[src/rtl/array_rw_ctrl.sv]
// Request-side controller for a single-port masked array: arbitrates write/read
// channels onto the RW port and returns read data through a 2-entry response buffer.
module array_rw_ctrl #(
    parameter int unsigned ADDR_W       = 8,
    parameter int unsigned DATA_W       = 24,
    parameter int unsigned MASK_SEG     = 2,
    parameter int unsigned STARVE_LIMIT = 4
) (
    input  logic                clock_i,
    input  logic                reset_n_i,
    input  logic                w_valid_i,
    output logic                w_ready_o,
    input  logic [ADDR_W-1:0]   w_addr_i,
    input  logic [MASK_SEG-1:0] w_mask_i,
    input  logic [DATA_W-1:0]   w_data_i,
    input  logic                r_valid_i,
    output logic                r_ready_o,
    input  logic [ADDR_W-1:0]   r_addr_i,
    output logic                resp_valid_o,
    input  logic                resp_ready_i,
    output logic [DATA_W-1:0]   resp_data_o,
    output logic                sram_en_o,
    output logic                sram_wmode_o,
    output logic [ADDR_W-1:0]   sram_addr_o,
    output logic [MASK_SEG-1:0] sram_wmask_o,
    output logic [DATA_W-1:0]   sram_wdata_o,
    input  logic [DATA_W-1:0]   sram_rdata_i
);

    localparam int unsigned CNT_W    = 2;
    localparam int unsigned STARVE_W = 4;
    localparam logic [STARVE_W-1:0] STARVE_MAX = STARVE_W'(STARVE_LIMIT);

    logic                inflight_q;
    logic [CNT_W-1:0]    count_q, count_d;
    logic                rd_ptr_q, wr_ptr_q;
    logic [DATA_W-1:0]   fifo_q [2];
    logic [STARVE_W-1:0] starve_q, starve_d;

    logic       resp_fire;
    logic [2:0] occupancy;
    logic       rd_ok, force_rd, grant_wr, grant_rd;

    assign resp_valid_o = (count_q != '0);
    assign resp_data_o  = fifo_q[rd_ptr_q];
    assign resp_fire    = resp_valid_o && resp_ready_i;

    // Space for another read once the buffered, in-flight and popping entries settle.
    assign occupancy = 3'(count_q) + 3'(inflight_q);
    assign rd_ok     = (occupancy - 3'(resp_fire)) <= 3'd1;

    // Grant: forced read first, then writes, then ordinary reads; nothing while in reset.
    always_comb begin
        force_rd = r_valid_i && rd_ok && (starve_q == STARVE_MAX);
        grant_wr = 1'b0;
        grant_rd = 1'b0;
        if (reset_n_i) begin
            if (force_rd) begin
                grant_rd = 1'b1;
            end else if (w_valid_i) begin
                grant_wr = 1'b1;
            end else if (r_valid_i && rd_ok) begin
                grant_rd = 1'b1;
            end
        end
    end

    assign w_ready_o    = grant_wr;
    assign r_ready_o    = grant_rd;
    assign sram_en_o    = grant_wr || grant_rd;
    assign sram_wmode_o = grant_wr;
    assign sram_addr_o  = grant_wr ? w_addr_i : (grant_rd ? r_addr_i : '0);
    assign sram_wmask_o = grant_wr ? w_mask_i : '0;
    assign sram_wdata_o = grant_wr ? w_data_i : '0;

    // Starvation counter and FIFO occupancy next-state.
    always_comb begin
        starve_d = starve_q;
        if (!r_valid_i || grant_rd) begin
            starve_d = '0;
        end else if (w_valid_i && grant_wr && (starve_q != STARVE_MAX)) begin
            starve_d = starve_q + STARVE_W'(1);
        end
        count_d = CNT_W'(count_q + CNT_W'(inflight_q) - CNT_W'(resp_fire));
    end

    always_ff @(posedge clock_i or negedge reset_n_i) begin
        if (!reset_n_i) begin
            inflight_q <= 1'b0;
            count_q    <= '0;
            rd_ptr_q   <= 1'b0;
            wr_ptr_q   <= 1'b0;
            starve_q   <= '0;
            for (int i = 0; i < 2; i++) begin
                fifo_q[i] <= '0;
            end
        end else begin
            inflight_q <= grant_rd;
            count_q    <= count_d;
            starve_q   <= starve_d;
            // Array data is only valid this one cycle; rd_ok guarantees a free slot.
            if (inflight_q) begin
                fifo_q[wr_ptr_q] <= sram_rdata_i;
                wr_ptr_q         <= ~wr_ptr_q;
            end
            if (resp_fire) begin
                rd_ptr_q <= ~rd_ptr_q;
            end
        end
    end

endmodule

[config.mk]
export PLATFORM = ihp-sg13g2
export DESIGN_NAME = array_rw_ctrl
export DESIGN_NICKNAME = d
export VERILOG_FILES = /design/src/rtl/array_rw_ctrl.sv
export SDC_FILE = /design/constraint.sdc
export NUM_CORES = 1
export LEC_CHECK = 0
export BUFFER_PORTS_ARGS = -buffer_cell sg13g2_buf_1
export CAP_MARGIN = 10
export CORE_UTILIZATION = 38
export DETAILED_ROUTE_END_ITERATION = 10
export PLACE_DENSITY = 0.67
export SYNTH_ARGS = -nofsm -noshare
export SYNTH_HDL_FRONTEND = slang
export SYNTH_SLANG_ARGS = --single-unit
[constraint.sdc]
create_clock -name clock_i -period 2.25 [get_ports clock_i]
set_input_delay 0.45 -clock clock_i [delete_from_list [all_inputs] [get_ports clock_i]]
set_output_delay 0.45 -clock clock_i [all_outputs]
set_load 0.01 [all_outputs]
[ihp-sg13g2_excerpts/config.mk]
# Excerpt of ihp-sg13g2/config.mk
# A value set with ?= is a default, which the design's own settings replace.
export DONT_USE_CELLS += \
sg13g2_lgcp_1 \
sg13g2_sighold \
sg13g2_slgcp_1 \
sg13g2_dfrbp_2
export IO_PLACER_V ?= Metal2
export IO_PLACER_H ?= Metal3
export MIN_ROUTING_LAYER    ?= Metal2
export MAX_ROUTING_LAYER    ?= Metal5
[ihp-sg13g2_excerpts/tech.lef]
# Excerpt of ihp-sg13g2/lef/sg13g2_tech.lef
LAYER Metal1
  TYPE ROUTING ;
  DIRECTION HORIZONTAL ;
  PITCH 0.42 ;
  WIDTH 0.16 ;
END Metal1
LAYER Metal2
  TYPE ROUTING ;
  DIRECTION VERTICAL ;
  PITCH 0.48 ;
  WIDTH 0.20 ;
END Metal2
LAYER Metal3
  TYPE ROUTING ;
  DIRECTION HORIZONTAL ;
  PITCH 0.42 ;
  WIDTH 0.20 ;
END Metal3
LAYER Metal4
  TYPE ROUTING ;
  DIRECTION VERTICAL ;
  PITCH 0.48 ;
  WIDTH 0.20 ;
END Metal4
LAYER Metal5
  TYPE ROUTING ;
  DIRECTION HORIZONTAL ;
  PITCH 0.42 ;
  WIDTH 0.20 ;
END Metal5
# Excerpt of ihp-sg13g2/lef/sg13g2_stdcell.lef
SITE CoreSite
  CLASS CORE ;
  SIZE 0.48 BY 3.78 ;
END CoreSite
[ihp-sg13g2_excerpts/setRC.tcl]
# Excerpt of ihp-sg13g2/setRC.tcl
# kohm/um and pF/um, for estimates until the routed wires are extracted.
set_layer_rc -layer Metal2 -resistance 2.53519E-03 -capacitance 1.69121E-04
set_layer_rc -layer Metal3 -resistance 1.54329E-03 -capacitance 1.82832E-04
set_layer_rc -layer Metal4 -resistance 6.31424E-04 -capacitance 1.66454E-04
set_layer_rc -layer Metal5 -resistance 6.84051E-04 -capacitance 8.57431E-05
set_wire_rc -signal -resistance 2.07259E-03 -capacitance 1.73072E-04
set_wire_rc -clock -resistance 2.48603E-03 -capacitance 1.44812E-04
[ihp-sg13g2_excerpts/cells.lib]
/* An excerpt, not the whole library; the values are those that the flow read. Cells: for some kinds
   of gate, the type with the most instances after synthesis of run 1. Some cells of the worst setup
   path after layout of run 1 are included. Delay tables are given for some arcs of that path. The
   other tables are samples, cut to their first index points. Other cells, attributes and tables are
   omitted. */
/* ihp-sg13g2/lib/sg13g2_stdcell_typ_1p20V_25C.lib */
library (sg13g2_stdcell_typ_1p20V_25C) {
  delay_model : table_lookup;
  capacitive_load_unit (1,pf);
  leakage_power_unit : "1pW";
  time_unit : "1ns";
  voltage_unit : "1V";
  nom_temperature : 25;
  nom_voltage : 1.2;
  operating_conditions (sg13g2_stdcell_typ_1p20V_25C) {
    process : 1;
    temperature : 25;
    voltage : 1.2;
  }
  lu_table_template (TIMING_DELAY_7x7ds1) {
    variable_1 : input_net_transition;
    variable_2 : total_output_net_capacitance;
  }
  power_lut_template (passive_POWER_7x1ds1) {
    variable_1 : input_transition_time;
  }
  cell (sg13g2_a21o_1) {
    area : 12.7008;
    cell_leakage_power : 158.296;
    pin (X) {
      direction : "output";
      function : "((A1*A2)+B1)";
    }
    pin (A1) {
      direction : "input";
      capacitance : 0.00271758;
    }
    pin (A2) {
      direction : "input";
      capacitance : 0.00280734;
    }
    pin (B1) {
      direction : "input";
      capacitance : 0.00263163;
    }
  }
  cell (sg13g2_and3_1) {
    area : 12.7008;
    cell_leakage_power : 146.662;
    pin (X) {
      direction : "output";
      function : "(A*B*C)";
      timing () {
        related_pin : "C";
        timing_sense : positive_unate;
        timing_type : combinational;
        cell_fall (TIMING_DELAY_7x7ds1) {
          index_1 ("0.0186, 0.0966, 0.174, 0.3294, 0.6408, 1.263, 2.5074");
          index_2 ("0.001, 0.0234, 0.039, 0.0648, 0.108, 0.18, 0.3");
          values ( \
            "0.0691248, 0.127808, 0.163167, 0.220994, 0.317289, 0.477243, 0.743771", \
            "0.107598, 0.167, 0.202496, 0.260353, 0.356611, 0.516647, 0.782975", \
            "0.133672, 0.194448, 0.230026, 0.287952, 0.384342, 0.544417, 0.810937", \
            "0.171955, 0.236009, 0.271603, 0.329525, 0.425936, 0.586035, 0.852555", \
            "0.224921, 0.29634, 0.33174, 0.389874, 0.486123, 0.646142, 0.912649", \
            "0.289271, 0.372907, 0.411, 0.468294, 0.564599, 0.724253, 0.990121", \
            "0.369636, 0.471019, 0.512221, 0.572568, 0.667637, 0.828499, 1.09372" \
          );
        }
      }
    }
    pin (A) {
      direction : "input";
      capacitance : 0.00253572;
    }
    pin (B) {
      direction : "input";
      capacitance : 0.00251441;
    }
    pin (C) {
      direction : "input";
      capacitance : 0.00252248;
    }
  }
  cell (sg13g2_buf_1) {
    area : 7.2576;
    pin (X) {
      direction : "output";
      function : "A";
      timing () {
        related_pin : "A";
        timing_sense : positive_unate;
        timing_type : combinational;
        cell_fall (TIMING_DELAY_7x7ds1) {
          index_1 ("0.0186, 0.0966, 0.174, 0.3294, 0.6408, 1.263, 2.5074");
          index_2 ("0.001, 0.0234, 0.039, 0.0648, 0.108, 0.18, 0.3");
          values ( \
            "0.0526983, 0.107891, 0.142774, 0.200168, 0.296146, 0.455843, 0.722237", \
            "0.0854813, 0.142136, 0.177085, 0.234525, 0.330515, 0.491617, 0.756459", \
            "0.105421, 0.163464, 0.198522, 0.256115, 0.352066, 0.511884, 0.778005", \
            "0.132725, 0.194589, 0.229552, 0.287209, 0.383192, 0.54323, 0.809102", \
            "0.16867, 0.237272, 0.27227, 0.32979, 0.425438, 0.585066, 0.851331", \
            "0.212305, 0.292907, 0.329177, 0.387075, 0.482603, 0.641712, 0.908017", \
            "0.262584, 0.362418, 0.402889, 0.463657, 0.559591, 0.719389, 0.985341" \
          );
        }
      }
    }
    pin (A) {
      direction : "input";
      capacitance : 0.00226339;
    }
  }
  cell (sg13g2_dfrbpq_1) {
    area : 48.9888;
    cell_leakage_power : 510.516;
    pin (Q) {
      direction : "output";
      function : "IQ";
      timing () {
        related_pin : "CLK";
        timing_sense : non_unate;
        timing_type : rising_edge;
        cell_fall (TIMING_DELAY_7x7ds1) {
          index_1 ("0.0186, 0.0966, 0.174, 0.3294, 0.6408, 1.263, 2.5074");
          index_2 ("0.001, 0.0234, 0.039, 0.0648, 0.108, 0.18, 0.3");
          values ( \
            "0.154285, 0.209118, 0.243731, 0.300859, 0.396453, 0.555453, 0.820278", \
            "0.191894, 0.246853, 0.281603, 0.338701, 0.434144, 0.593605, 0.857955", \
            "0.217177, 0.272107, 0.306819, 0.363899, 0.459339, 0.618299, 0.883161", \
            "0.253708, 0.308658, 0.343414, 0.400468, 0.495945, 0.654813, 0.919667", \
            "0.304544, 0.359502, 0.394272, 0.451322, 0.546755, 0.705678, 0.97054", \
            "0.373717, 0.428682, 0.463415, 0.520528, 0.615938, 0.774976, 1.03977", \
            "0.460282, 0.51517, 0.549932, 0.607023, 0.702482, 0.861511, 1.12629" \
          );
        }
      }
    }
    pin (CLK) {
      direction : "input";
      capacitance : 0.00276968;
      internal_power () {
        rise_power (passive_POWER_7x1ds1) {
          index_1 ("0.0186, 0.0966");
          values ( \
            "0.0110468, 0.0106605" \
          );
        }
      }
    }
    pin (D) {
      direction : "input";
      capacitance : 0.00141962;
    }
    pin (RESET_B) {
      direction : "input";
      capacitance : 0.00508666;
    }
    ff (IQ,IQN) {
      clear : "RESET_B'";
      clocked_on : "CLK";
      next_state : "D";
    }
  }
  cell (sg13g2_mux2_1) {
    area : 18.144;
    cell_leakage_power : 246.339;
    pin (X) {
      direction : "output";
      function : "(!S*A0)+(S*A1)";
    }
    pin (A0) {
      direction : "input";
      capacitance : 0.00278055;
    }
    pin (A1) {
      direction : "input";
      capacitance : 0.00288461;
    }
    pin (S) {
      direction : "input";
      capacitance : 0.00505031;
    }
  }
  cell (sg13g2_nand2_1) {
    area : 7.2576;
    cell_leakage_power : 81.2456;
    pin (Y) {
      direction : "output";
      function : "!(A*B)";
    }
    pin (A) {
      direction : "input";
      capacitance : 0.00288593;
    }
    pin (B) {
      direction : "input";
      capacitance : 0.00297812;
    }
  }
}
# [Cells and area after synthesis of run 1, for the excerpt's cell types]
[synth_cell_usage] cell="mux2_1" n=72 total_area_um2=1306.4
[synth_cell_usage] cell="dfrbpq_1" n=57 total_area_um2=2792.4
[synth_cell_usage] cell="and3_1" n=27 total_area_um2=342.9
[synth_cell_usage] cell="nand2_1" n=13 total_area_um2=94.3
[synth_cell_usage] cell="a21o_1" n=11 total_area_um2=139.7
[synth_cell_usage] cell="buf_1" n=11 total_area_um2=79.8
[synth_cell_usage] cell="types not in the excerpt (20)" n=61 total_area_um2=658.6
[synth_cell_usage] cell="total" n=252 total_area_um2=5414.1

# [Cell delays on the worst setup path of the routed design of run 1]
# With extracted wires. A load is pins plus wire; the timer also models wire resistance, so a delay can differ from the table's value at that load.
[layout_path_start] kind="reg2out" launch_clk_at_ns=0.3222
[layout_path_arcs] cell="dfrbpq_1" arc="CLK to Q" edges="rise to fall" wire_delay_in_ns=0.0000 input_transition_ns=0.0291 fanout=6 output_load_pF=0.0246 arc_delay_ns=0.2165 out_arrival_ns=0.5388
[layout_path_arcs] cell="or4_1" arc="A to X" edges="fall to fall" wire_delay_in_ns=0.0004 input_transition_ns=0.0812 fanout=7 output_load_pF=0.0330 arc_delay_ns=0.3194 out_arrival_ns=0.8586
[layout_path_arcs] cell="a21o_1" arc="B1 to X" edges="fall to fall" wire_delay_in_ns=0.0007 input_transition_ns=0.1320 fanout=6 output_load_pF=0.0222 arc_delay_ns=0.1953 out_arrival_ns=1.0546
[layout_path_arcs] cell="buf_1" arc="A to X" edges="fall to fall" wire_delay_in_ns=0.0003 input_transition_ns=0.0862 fanout=6 output_load_pF=0.0251 arc_delay_ns=0.1412 out_arrival_ns=1.1961
[layout_path_arcs] cell="buf_1" arc="A to X" edges="fall to fall" wire_delay_in_ns=0.0005 input_transition_ns=0.0842 fanout=8 output_load_pF=0.0271 arc_delay_ns=0.1449 out_arrival_ns=1.3414
[layout_path_arcs] cell="and3_1" arc="C to X" edges="fall to fall" wire_delay_in_ns=0.0002 input_transition_ns=0.0902 fanout=1 output_load_pF=0.0050 arc_delay_ns=0.1152 out_arrival_ns=1.4568
[layout_path_arcs] cell="buf_1" arc="A to X" edges="fall to fall" wire_delay_in_ns=0.0000 input_transition_ns=0.0288 fanout=1 output_load_pF=0.0144 arc_delay_ns=0.0900 out_arrival_ns=1.5468
[layout_capture] t_arrival_ns=1.5470 required_ns=1.8000 path_slack_ns=0.2530

==> flow_metrics.py, run 1 <==
metrics = {
    "place": {
        "io_buffers": 133,
        "dp_slack_ns": 0.319,
        "finalWeightedCongestion": 0.622,
        "dp_hpwl_mm": 9.34,
    },
    "synth": {
        "ys_ff_latch": 57,
        "postSynthAreaPerCell_um2": 21.5,
        "yosysSeqAreaShare_pct": 51.6,
        "synth_cell_types": 26,
        "syn-num-nets": 323,
        "synthesis.area_um2": 5410,
        "syn_inst": 252,
        "synth-main-ff-cell": "dfrbpq_1",
        "yosysWarnings": 1,
    },
    "timing": {
        "fin_ws_ns": 0.253,
        "setup_viol": 0,
        "final_hold_viol_count": 0,
        "finalSetupTns_ns": 0,
        "drv_fanout": 1,
        "fin_skew_ns": 0.00294,
        "fmax_ghz": 0.501,
        "whs_ns": 0.290,
        "finalMaxSlewViolations": 0,
        "period_share_pct": 88.8,
        "tightest_slew_ns": 0.340,
        "maxSlewHeadroom_pct": 86.4,
        "period_minus_slack_ns": 2.00,
        "rsz0062_at_grt": "no",
    },
    "die": {
        "coreArea_um2": 13900,
        "die_h_um": 154,
        "num_io_pins": 134,
        "die-area_um2": 23800,
        "taps": 0,
        "num_rows": 31,
        "die_w_um": 154,
        "start_util_pct": 38.8,
    },
    "final_layout": {
        "fillCellCount": 786,
        "nNetsFinal": 488,
        "final_common_cell": "buf_1",
        "layout_common_cells": "168 x buf_1, 72 x mux2_1, 57 x dfrbpq_1",
        "layout-drive-gt1-share_pct": 4.74,
        "area_growth_pct": 26.8,
        "diodes": 0,
    },
    "cts": {
        "clk_pin_slew_ns": 0.03,
        "cts.sinks": 57,
        "holdBufCountCts": 0,
        "postCtsSetupRepairBufs": 0,
        "h-tree-depth": 4,
        "clk_path_buf_depth": 2,
        "cts_tree": "done",
        "cts-root-buf": "buf_4",
        "cts_resized": 0,
        "clkLatencyLatePin_ns": 0.33,
        "cts_buffers": 17,
    },
    "global_route": {
        "grt_pass1_vias": 2705,
        "overflow": 0,
        "grt_max_degree": 17,
        "gr-usage-all-layers_pct": 6.78,
        "grt_pass1_wl_mm": 18.0,
        "antenna_found_initial": 0,
    },
    "power": {
        "p_leak_nw": 485,
        "power.density_nw_per_um2": 579,
        "peakVddDrop_v": 0.00587,
    },
    "setup_path": {
        "cpMostUsedCell": "buf_1",
        "cp.arrival_ns": 1.55,
        "crit_type": "register to output port",
        "cp-end-kind": "output port",
        "slowest_delay_ns": 0.32,
        "path_max_fanout": 8,
        "crit_slowest_cell": "or4_1",
        "cp_cell_sequence": "or4_1 > a21o_1 > buf_1 > buf_1 > and3_1 > buf_1",
        "start_kind": "register",
        "required_ns": 1.80,
    },
    "drt": {
        "detail-route-antenna-nets": 0,
        "viasPerCell": 5.58,
        "routed_wl_mm": 11.4,
        "drc": 0,
        "wl_metal3_mm": 6.36,
        "metal4WireLength_um": 29,
        "metal2Wirelength_mm": 5.02,
        "drtPass1Iterations": 4,
        "wire_per_inst_um": 27.0,
        "via_count": 2353,
        "drtIter0Drc": 90,
    },
    "worst_hold_path": {
        "min_path_type": "register to register",
    },
    "job": {
        "maxCapViolations": 0,
    },
    "outcome": {
        "status": "finished with violations",
        "violations": "fanout limit",
    },
}
-- synth_stat cells (4+ instances only) --
library cell | count | area [µm²]
buf_1 | 11 | 79.8
a221oi_1 | 9 | 131
nand2_1 | 13 | 94.3
mux2_1 | 72 | 1310
inv_1 | 4 | 21.8
and3_1 | 27 | 343
buf_2 | 8 | 72.6
dfrbpq_1 | 57 | 2790
a21o_1 | 11 | 140
and2_1 | 11 | 99.8
-- critical path: cells and delay by family, from the launching register on --
| kind | cells | cell delay (ns) |
|---|---|---|
| flops | 1 | 0.22 |
| compound gates | 1 | 0.20 |
| buf+inv | 3 | 0.37 |
| simple gates | 2 | 0.44 |
-- per-layer routing --
layer	global-route usage, %	part of all wire, %
Metal4	0	0.25
Metal5	0	0
Metal3	13.0	56
Metal2	14.1	44
-- cells by family (layout without fill, tap and decap cells) --
family / after synthesis / in the layout / synth area share [%]
AO/OA/AOI/OAI: 24 / 24 / 5.70
buffers and inverters: 27 / 197 / 4.22
XOR/XNOR: 6 / 6 / 1.61
multiplexers: 72 / 72 / 24.1
flip-flops: 57 / 57 / 51.6
AND/OR/NAND/NOR: 66 / 66 / 12.8
-- state kept, by name, summed over array words and instances (netlist names) --
signal and flops:
count_q 2, fifo_q 48, inflight_q 1, rd_ptr_q 1, starve_q 4, wr_ptr_q 1
-- report_power, final --
part           switching (W)  internal [W]  total (W)
Combinational       0.000402      0.000597   0.000999
Sequential          0.000160       0.00198    0.00214
Clock               0.000290      0.000543   0.000834
Total               0.000852       0.00312    0.00398
-- area by class of cell --
class | instances | area, µm² | area share (%)
Sequential cell | 57 | 2790 | 40.7
Timing Repair Buffer | 168 | 1220 | 17.8
Clock buffer | 17 | 392 | 5.71
Inverter | 5 | 32.7 | 0.476
Multi-Input combinational cell | 168 | 2390 | 34.8
Clock inverter | 7 | 38.1 | 0.555
-- per-stage QoR --
| step | cell area, µm² | total power [W] | cells | util (%) |
|---|---|---|---|---|
| 6_report | 6870 | 0.00398 | 422 | 49.2 |
| 5_1_grt | 6870 | 0.00418 | 422 | 49.2 |
| 4_1_cts | 6870 | 0.00402 | 422 | 49.2 |
| 3_5_place_dp | 6440 | 0.00317 | 398 | 46.1 |
| 3_3_place_gp | 6440 | 0.00315 | 398 | 46.1 |
| 2_1_floorplan | 5410 | 0.00280 | 252 | - |
-- path summary, 6_finish.rpt --
| check | slack, ns | depth (start not counted) | end | start |
|---|---|---|---|---|
| hold reg to reg | 0.29 | 1 | wr_ptr_q$_DFFE_PN0P_ | wr_ptr_q$_DFFE_PN0P_ |
| max in group asynchronous | 0.92 | 5 | fifo_q[5]$_DFFE_PN0P_ | reset_n_i |
| setup reg to reg | 0.93 | 4 | fifo_q[41]$_DFFE_PN0P_ | inflight_q$_DFF_PN0_ |
| hold / removal | 0.29 | 1 | wr_ptr_q$_DFFE_PN0P_ | wr_ptr_q$_DFFE_PN0P_ |
| min in group asynchronous | 0.59 | 2 | fifo_q[36]$_DFFE_PN0P_ | reset_n_i |
| setup / recovery | 0.25 | 6 | sram_wdata_o[14] | starve_q[0]$_DFFE_PN0P_ |
Note: power is estimated with default switching activity, not from simulation.
==> inputs of run 2 (changes only) <==
--- a/config.mk
+++ b/config.mk
@@ -10,6 +10,7 @@
 export CORE_UTILIZATION = 38
 export DETAILED_ROUTE_END_ITERATION = 10
 export PLACE_DENSITY = 0.67
+export REMOVE_ABC_BUFFERS = 1
 export SYNTH_ARGS = -nofsm -noshare
 export SYNTH_HDL_FRONTEND = slang
 export SYNTH_SLANG_ARGS = --single-unit
==> run 2 against run 1 <==
  * The flow still finishes with violations (fanout limit)
  * Flip-flop and latch count stayed put
  * Hold slack better by 0.0012 ns
  * Power hardly changed
  * Critical path type unchanged
==> flow_metrics.py, run 2 (synthesized netlist as in run 1, its figures left out) <==
metrics = {
    "global_route": {
        "grt_pass1_vias": 2747,
        "grt_pass1_wl_mm": 18.5,
        "antenna_found_initial": 0,
        "overflow": 0,
        "gr-usage-all-layers_pct": 6.92,
        "grt_max_degree": 17,
    },
    "final_layout": {
        "area_growth_pct": 27.5,
        "reg.largest.list": "fifo_q: 48 flops, starve_q: 4 flops, count_q: 2 flops",
        "layout-drive-gt1-share_pct": 4.68,
        "postLayoutCoreUtil_pct": 49.5,
        "multi_input_area_um2": 2390,
        "final_common_cell": "buf_1",
        "seq_area_um2": 2790,
        "post-route-cell-area_um2": 6900,
        "layout.cells.non_filler": 427,
        "layout_common_cells": "173 x buf_1, 72 x mux2_1, 57 x dfrbpq_1",
        "nNetsFinal": 493,
        "fillCellCount": 793,
        "top_register": "fifo_q",
        "diodes": 0,
        "largest_reg_flops": 48,
    },
    "cts": {
        "cts_resized": 0,
        "clk_path_buf_depth": 2,
        "clk_pin_slew_ns": 0.03,
        "cts-root-buf": "buf_4",
        "cts_tree": "done",
        "clkLatencyLatePin_ns": 0.32,
        "holdBufCountCts": 0,
        "postCtsSetupRepairBufs": 0,
        "cts_buffers": 17,
        "cts.sinks": 57,
        "h-tree-depth": 4,
    },
    "drt": {
        "routed_wl_mm": 11.8,
        "drc": 0,
        "metal4WireLength_um": 96,
        "drtPass1Iterations": 4,
        "wl_metal3_mm": 6.19,
        "viasPerCell": 5.63,
        "wire_per_inst_um": 27.5,
        "drtIter0Drc": 71,
        "detail-route-antenna-nets": 0,
        "via_count": 2405,
        "metal2Wirelength_mm": 5.46,
    },
    "place": {
        "placed_area_um2": 6470,
        "placed_cells": 403,
        "dp_hpwl_mm": 9.57,
        "finalWeightedCongestion": 0.647,
        "io_buffers": 133,
    },
    "timing": {
        "period_minus_slack_ns": 1.94,
        "tightest_slew_ns": 0.403,
        "fmax_ghz": 0.516,
        "whs_ns": 0.292,
        "maxSlewHeadroom_pct": 83.9,
        "finalSetupTns_ns": 0,
        "final_hold_viol_count": 0,
        "setup_viol": 0,
        "period_share_pct": 86.1,
        "rsz0062_at_grt": "no",
        "fin_skew_ns": 0.00303,
        "finalMaxSlewViolations": 0,
        "drv_fanout": 1,
    },
    "die": {
        "num_io_pins": 134,
        "coreArea_um2": 13900,
        "taps": 0,
        "num_rows": 31,
        "die_h_um": 154,
        "die_w_um": 154,
        "die-area_um2": 23800,
        "start_util_pct": 38.8,
    },
    "setup_path": {
        "required_ns": 1.80,
        "cp.arrival_ns": 1.49,
        "cp-end-kind": "output port",
        "r2r_slack_ns": 1.01,
        "start_kind": "register",
        "path_max_fanout": 8,
        "crit_type": "register to output port",
    },
    "outcome": {
        "violations": "fanout limit",
        "status": "finished with violations",
    },
    "power": {
        "power.density_nw_per_um2": 576,
        "peakVddDrop_v": 0.00515,
        "p_leak_nw": 482,
    },
    "worst_hold_path": {
        "min_path_type": "register to register",
    },
    "job": {
        "maxCapViolations": 0,
    },
}
run 2: changes by cell type in the layout (fill, tap and decap cells not counted):
cell / change
buf_1: +5
run 2: power breakdown:
group	switching (W)	internal (W)	total (W)
sequential	0.000151	0.00198	0.00213
clock	0.000298	0.000543	0.000842
combinational	0.000403	0.000601	0.00100
total	0.000852	0.00313	0.00398
run 2: worst paths after layout:
kind	from	to	cells after the start
max in group asynchronous	reset_n_i	fifo_q[3]$_DFFE_PN0P_	5
worst min register to register	wr_ptr_q$_DFFE_PN0P_	wr_ptr_q$_DFFE_PN0P_	1
worst max-delay path	inflight_q$_DFF_PN0_	sram_wdata_o[5]	6
worst max register to register	inflight_q$_DFF_PN0_	fifo_q[31]$_DFFE_PN0P_	3
min in group asynchronous	reset_n_i	count_q[0]$_DFF_PN0_	2
worst min-delay path	wr_ptr_q$_DFFE_PN0P_	wr_ptr_q$_DFFE_PN0P_	1
run 2: metrics by stage:
step                total power, W  setup WS (ns)
floorplan                  0.00279          0.436
global placement           0.00315          0.432
detailed placement         0.00317          0.390
CTS                        0.00403          0.299
global route               0.00421          0.195
finish                     0.00398          0.313
run 2: worst max-delay path, stage by stage (launching register included):
cell,delay [ns]
dfrbpq_1,0.26
nand2b_1,0.11
a21o_1,0.12
a21o_1,0.23
buf_1,0.20
and3_1,0.16
buf_1,0.10
run 2: area by class of cell:
type / count / area share (%)
Clock buffer: 17 / 5.68
Clock inverter: 7 / 0.552
Inverter: 5 / 0.473
Multi-Input combinational cell: 168 / 34.7
Sequential cell: 57 / 40.4
Timing Repair Buffer: 173 / 18.2
run 2: metal layers:
layer   GRT usage [%]  up-vias  part of all wire (%)
Metal5              0        -                     0
Metal4              0        0                  0.82
Metal3           12.3       18                    53
Metal2           15.7     1092                    46
Metal1              -     1295                     -
==> inputs of run 3 (changes only) <==
--- a/config.mk
+++ b/config.mk
@@ -7,10 +7,9 @@
 export LEC_CHECK = 0
 export BUFFER_PORTS_ARGS = -buffer_cell sg13g2_buf_1
 export CAP_MARGIN = 10
-export CORE_UTILIZATION = 38
+export CORE_UTILIZATION = 40
 export DETAILED_ROUTE_END_ITERATION = 10
-export PLACE_DENSITY = 0.67
-export REMOVE_ABC_BUFFERS = 1
+export PLACE_DENSITY = 0.7
 export SYNTH_ARGS = -nofsm -noshare
 export SYNTH_HDL_FRONTEND = slang
 export SYNTH_SLANG_ARGS = --single-unit
==> run 3 against run 2 <==
  * Die area is 3.9% lower
  * Register-to-register slack worse by 0.05 ns
  * Global-route usage is 0.14 points higher
  * Clock power is 0.7% lower
  * Largest power group unchanged
  * Cell count is 0.47% lower
  * Fmax is 2.8% lower
  * First-iteration DRC count is 8.5% lower
  * The flow still finishes with violations (fanout limit)
  * Sequential power hardly changed
==> flow_metrics.py, run 3 (synthesized netlist as in run 1, its figures left out) <==
metrics = {
    "outcome": {
        "status": "finished with violations",
        "violations": "fanout limit",
    },
    "setup_path": {
        "start_kind": "register",
        "r2r_slack_ns": 0.96,
        "cp.arrival_ns": 1.54,
        "required_ns": 1.80,
        "cp_cell_sequence": "or4_1 > a21o_1 > buf_2 > buf_1 > a21o_1 > buf_1",
        "critPathLaunch": "starve_q[0]$_DFFE_PN0P_",
        "crit_type": "register to output port",
        "critPathTopFamily": "buffers and inverters",
        "path_buf_inv": 3,
        "cp-end-kind": "output port",
        "crit_end": "sram_addr_o[4]",
        "path_max_fanout": 8,
        "worstRegToRegCells": 4,
        "worstReg2RegStart": "inflight_q$_DFF_PN0_",
        "slowest_delay_ns": 0.31,
        "r2r-end": "fifo_q[21]$_DFFE_PN0P_",
        "cp_num_cells": 6,
        "crit_slowest_cell": "or4_1",
    },
    "drt": {
        "drtPass1Iterations": 4,
        "routed_wl_mm": 11.6,
        "drc": 0,
        "viasPerCell": 5.50,
        "drtIter0Drc": 65,
        "wire_per_inst_um": 27.3,
        "detail-route-antenna-nets": 0,
        "via_count": 2337,
    },
    "cts": {
        "clk_pin_slew_ns": 0.03,
        "clk_path_buf_depth": 2,
        "cts.sinks": 57,
        "cts_buffers": 17,
        "cts-root-buf": "buf_4",
        "h-tree-depth": 4,
        "holdBufCountCts": 0,
        "clkLatencyLatePin_ns": 0.33,
        "postCtsSetupRepairBufs": 0,
        "cts_resized": 0,
        "cts_tree": "done",
    },
    "final_layout": {
        "top_register": "fifo_q",
        "nNetsFinal": 491,
        "layout-drive-gt1-share_pct": 4.94,
        "area_growth_pct": 27.3,
        "largest_reg_flops": 48,
        "post-route-cell-area_um2": 6890,
        "reg.largest.list": "fifo_q: 48 flops, starve_q: 4 flops, count_q: 2 flops",
        "layout_common_cells": "170 x buf_1, 72 x mux2_1, 57 x dfrbpq_1",
        "fillCellCount": 733,
        "diodes": 0,
        "final_common_cell": "buf_1",
        "postLayoutCoreUtil_pct": 52.5,
    },
    "place": {
        "io_buffers": 133,
        "dp_hpwl_mm": 9.51,
        "finalWeightedCongestion": 0.629,
        "placed_area_um2": 6460,
    },
    "power": {
        "power.density_nw_per_um2": 577,
        "p_total_w": 0.00398,
        "p_leak_nw": 431,
        "peakVddDrop_v": 0.0110,
    },
    "job": {
        "maxCapViolations": 0,
    },
    "global_route": {
        "gr-usage-all-layers_pct": 7.06,
        "antenna_found_initial": 0,
        "overflow": 0,
        "grt_pass1_wl_mm": 18.2,
        "grt_max_degree": 17,
        "grt_pass1_vias": 2768,
    },
    "timing": {
        "fmax_ghz": 0.502,
        "setup_viol": 0,
        "period_share_pct": 88.5,
        "fin_skew_ns": 0.00399,
        "drv_fanout": 1,
        "tightest_slew_ns": 0.341,
        "maxSlewHeadroom_pct": 86.4,
        "finalMaxSlewViolations": 0,
        "final_hold_viol_count": 0,
        "rsz0062_at_grt": "no",
        "period_minus_slack_ns": 1.99,
        "finalSetupTns_ns": 0,
    },
    "die": {
        "num_io_pins": 134,
        "start_util_pct": 41.3,
        "num_rows": 30,
        "die_h_um": 151,
        "coreArea_um2": 13100,
        "taps": 0,
        "die-area_um2": 22900,
        "die_w_um": 151,
    },
    "worst_hold_path": {
        "min_path_type": "register to register",
    },
}
run 3: area by class of cell:
class / instances / area [µm²] / share of cell area [%]
Multi-Input combinational cell: 168 / 2390 / 34.7
Inverter: 5 / 32.7 / 0.474
Timing Repair Buffer: 171 / 1240 / 18.0
Clock inverter: 7 / 38.1 / 0.553
Clock buffer: 17 / 392 / 5.69
Sequential cell: 57 / 2790 / 40.5
run 3: routing by layer:
metal / wire length (µm) / GRT usage, %
Metal2: 5390 / 15.0
Metal3: 6190 / 13.3
Metal5: 0 / 0
Metal4: 23 / 0
run 3: how the worst min path moves through the flow:
stage	to	from	depth (start not counted)	slack, ns
after global placement	wr_ptr_q$_DFFE_PN0P_	wr_ptr_q$_DFFE_PN0P_	1	0.28
after global routing	fifo_q[41]$_DFFE_PN0P_	sram_rdata_i[17]	2	0.30
after detailed placement	wr_ptr_q$_DFFE_PN0P_	wr_ptr_q$_DFFE_PN0P_	1	0.28
after CTS	wr_ptr_q$_DFFE_PN0P_	wr_ptr_q$_DFFE_PN0P_	1	0.29
after floorplan	wr_ptr_q$_DFFE_PN0P_	wr_ptr_q$_DFFE_PN0P_	1	0.27
final	wr_ptr_q$_DFFE_PN0P_	wr_ptr_q$_DFFE_PN0P_	1	0.29
run 3: where the power goes:
group          internal, W  total [W]  switching [W]
combinational     0.000599   0.000995       0.000397
clock             0.000543   0.000836       0.000293
sequential         0.00198    0.00214       0.000161
run 3: per-stage QoR:
| step | cells | worst slack (ns) | hold WS (ns) |
|---|---|---|---|
| 6_report | 425 | 0.258 | 0.292 |
| 5_1_grt | 425 | 0.148 | 0.296 |
| 4_1_cts | 425 | 0.254 | 0.294 |
| 3_5_place_dp | 401 | 0.297 | 0.281 |
| 3_3_place_gp | 401 | 0.365 | 0.277 |
| 2_1_floorplan | 252 | 0.656 | 0.266 |
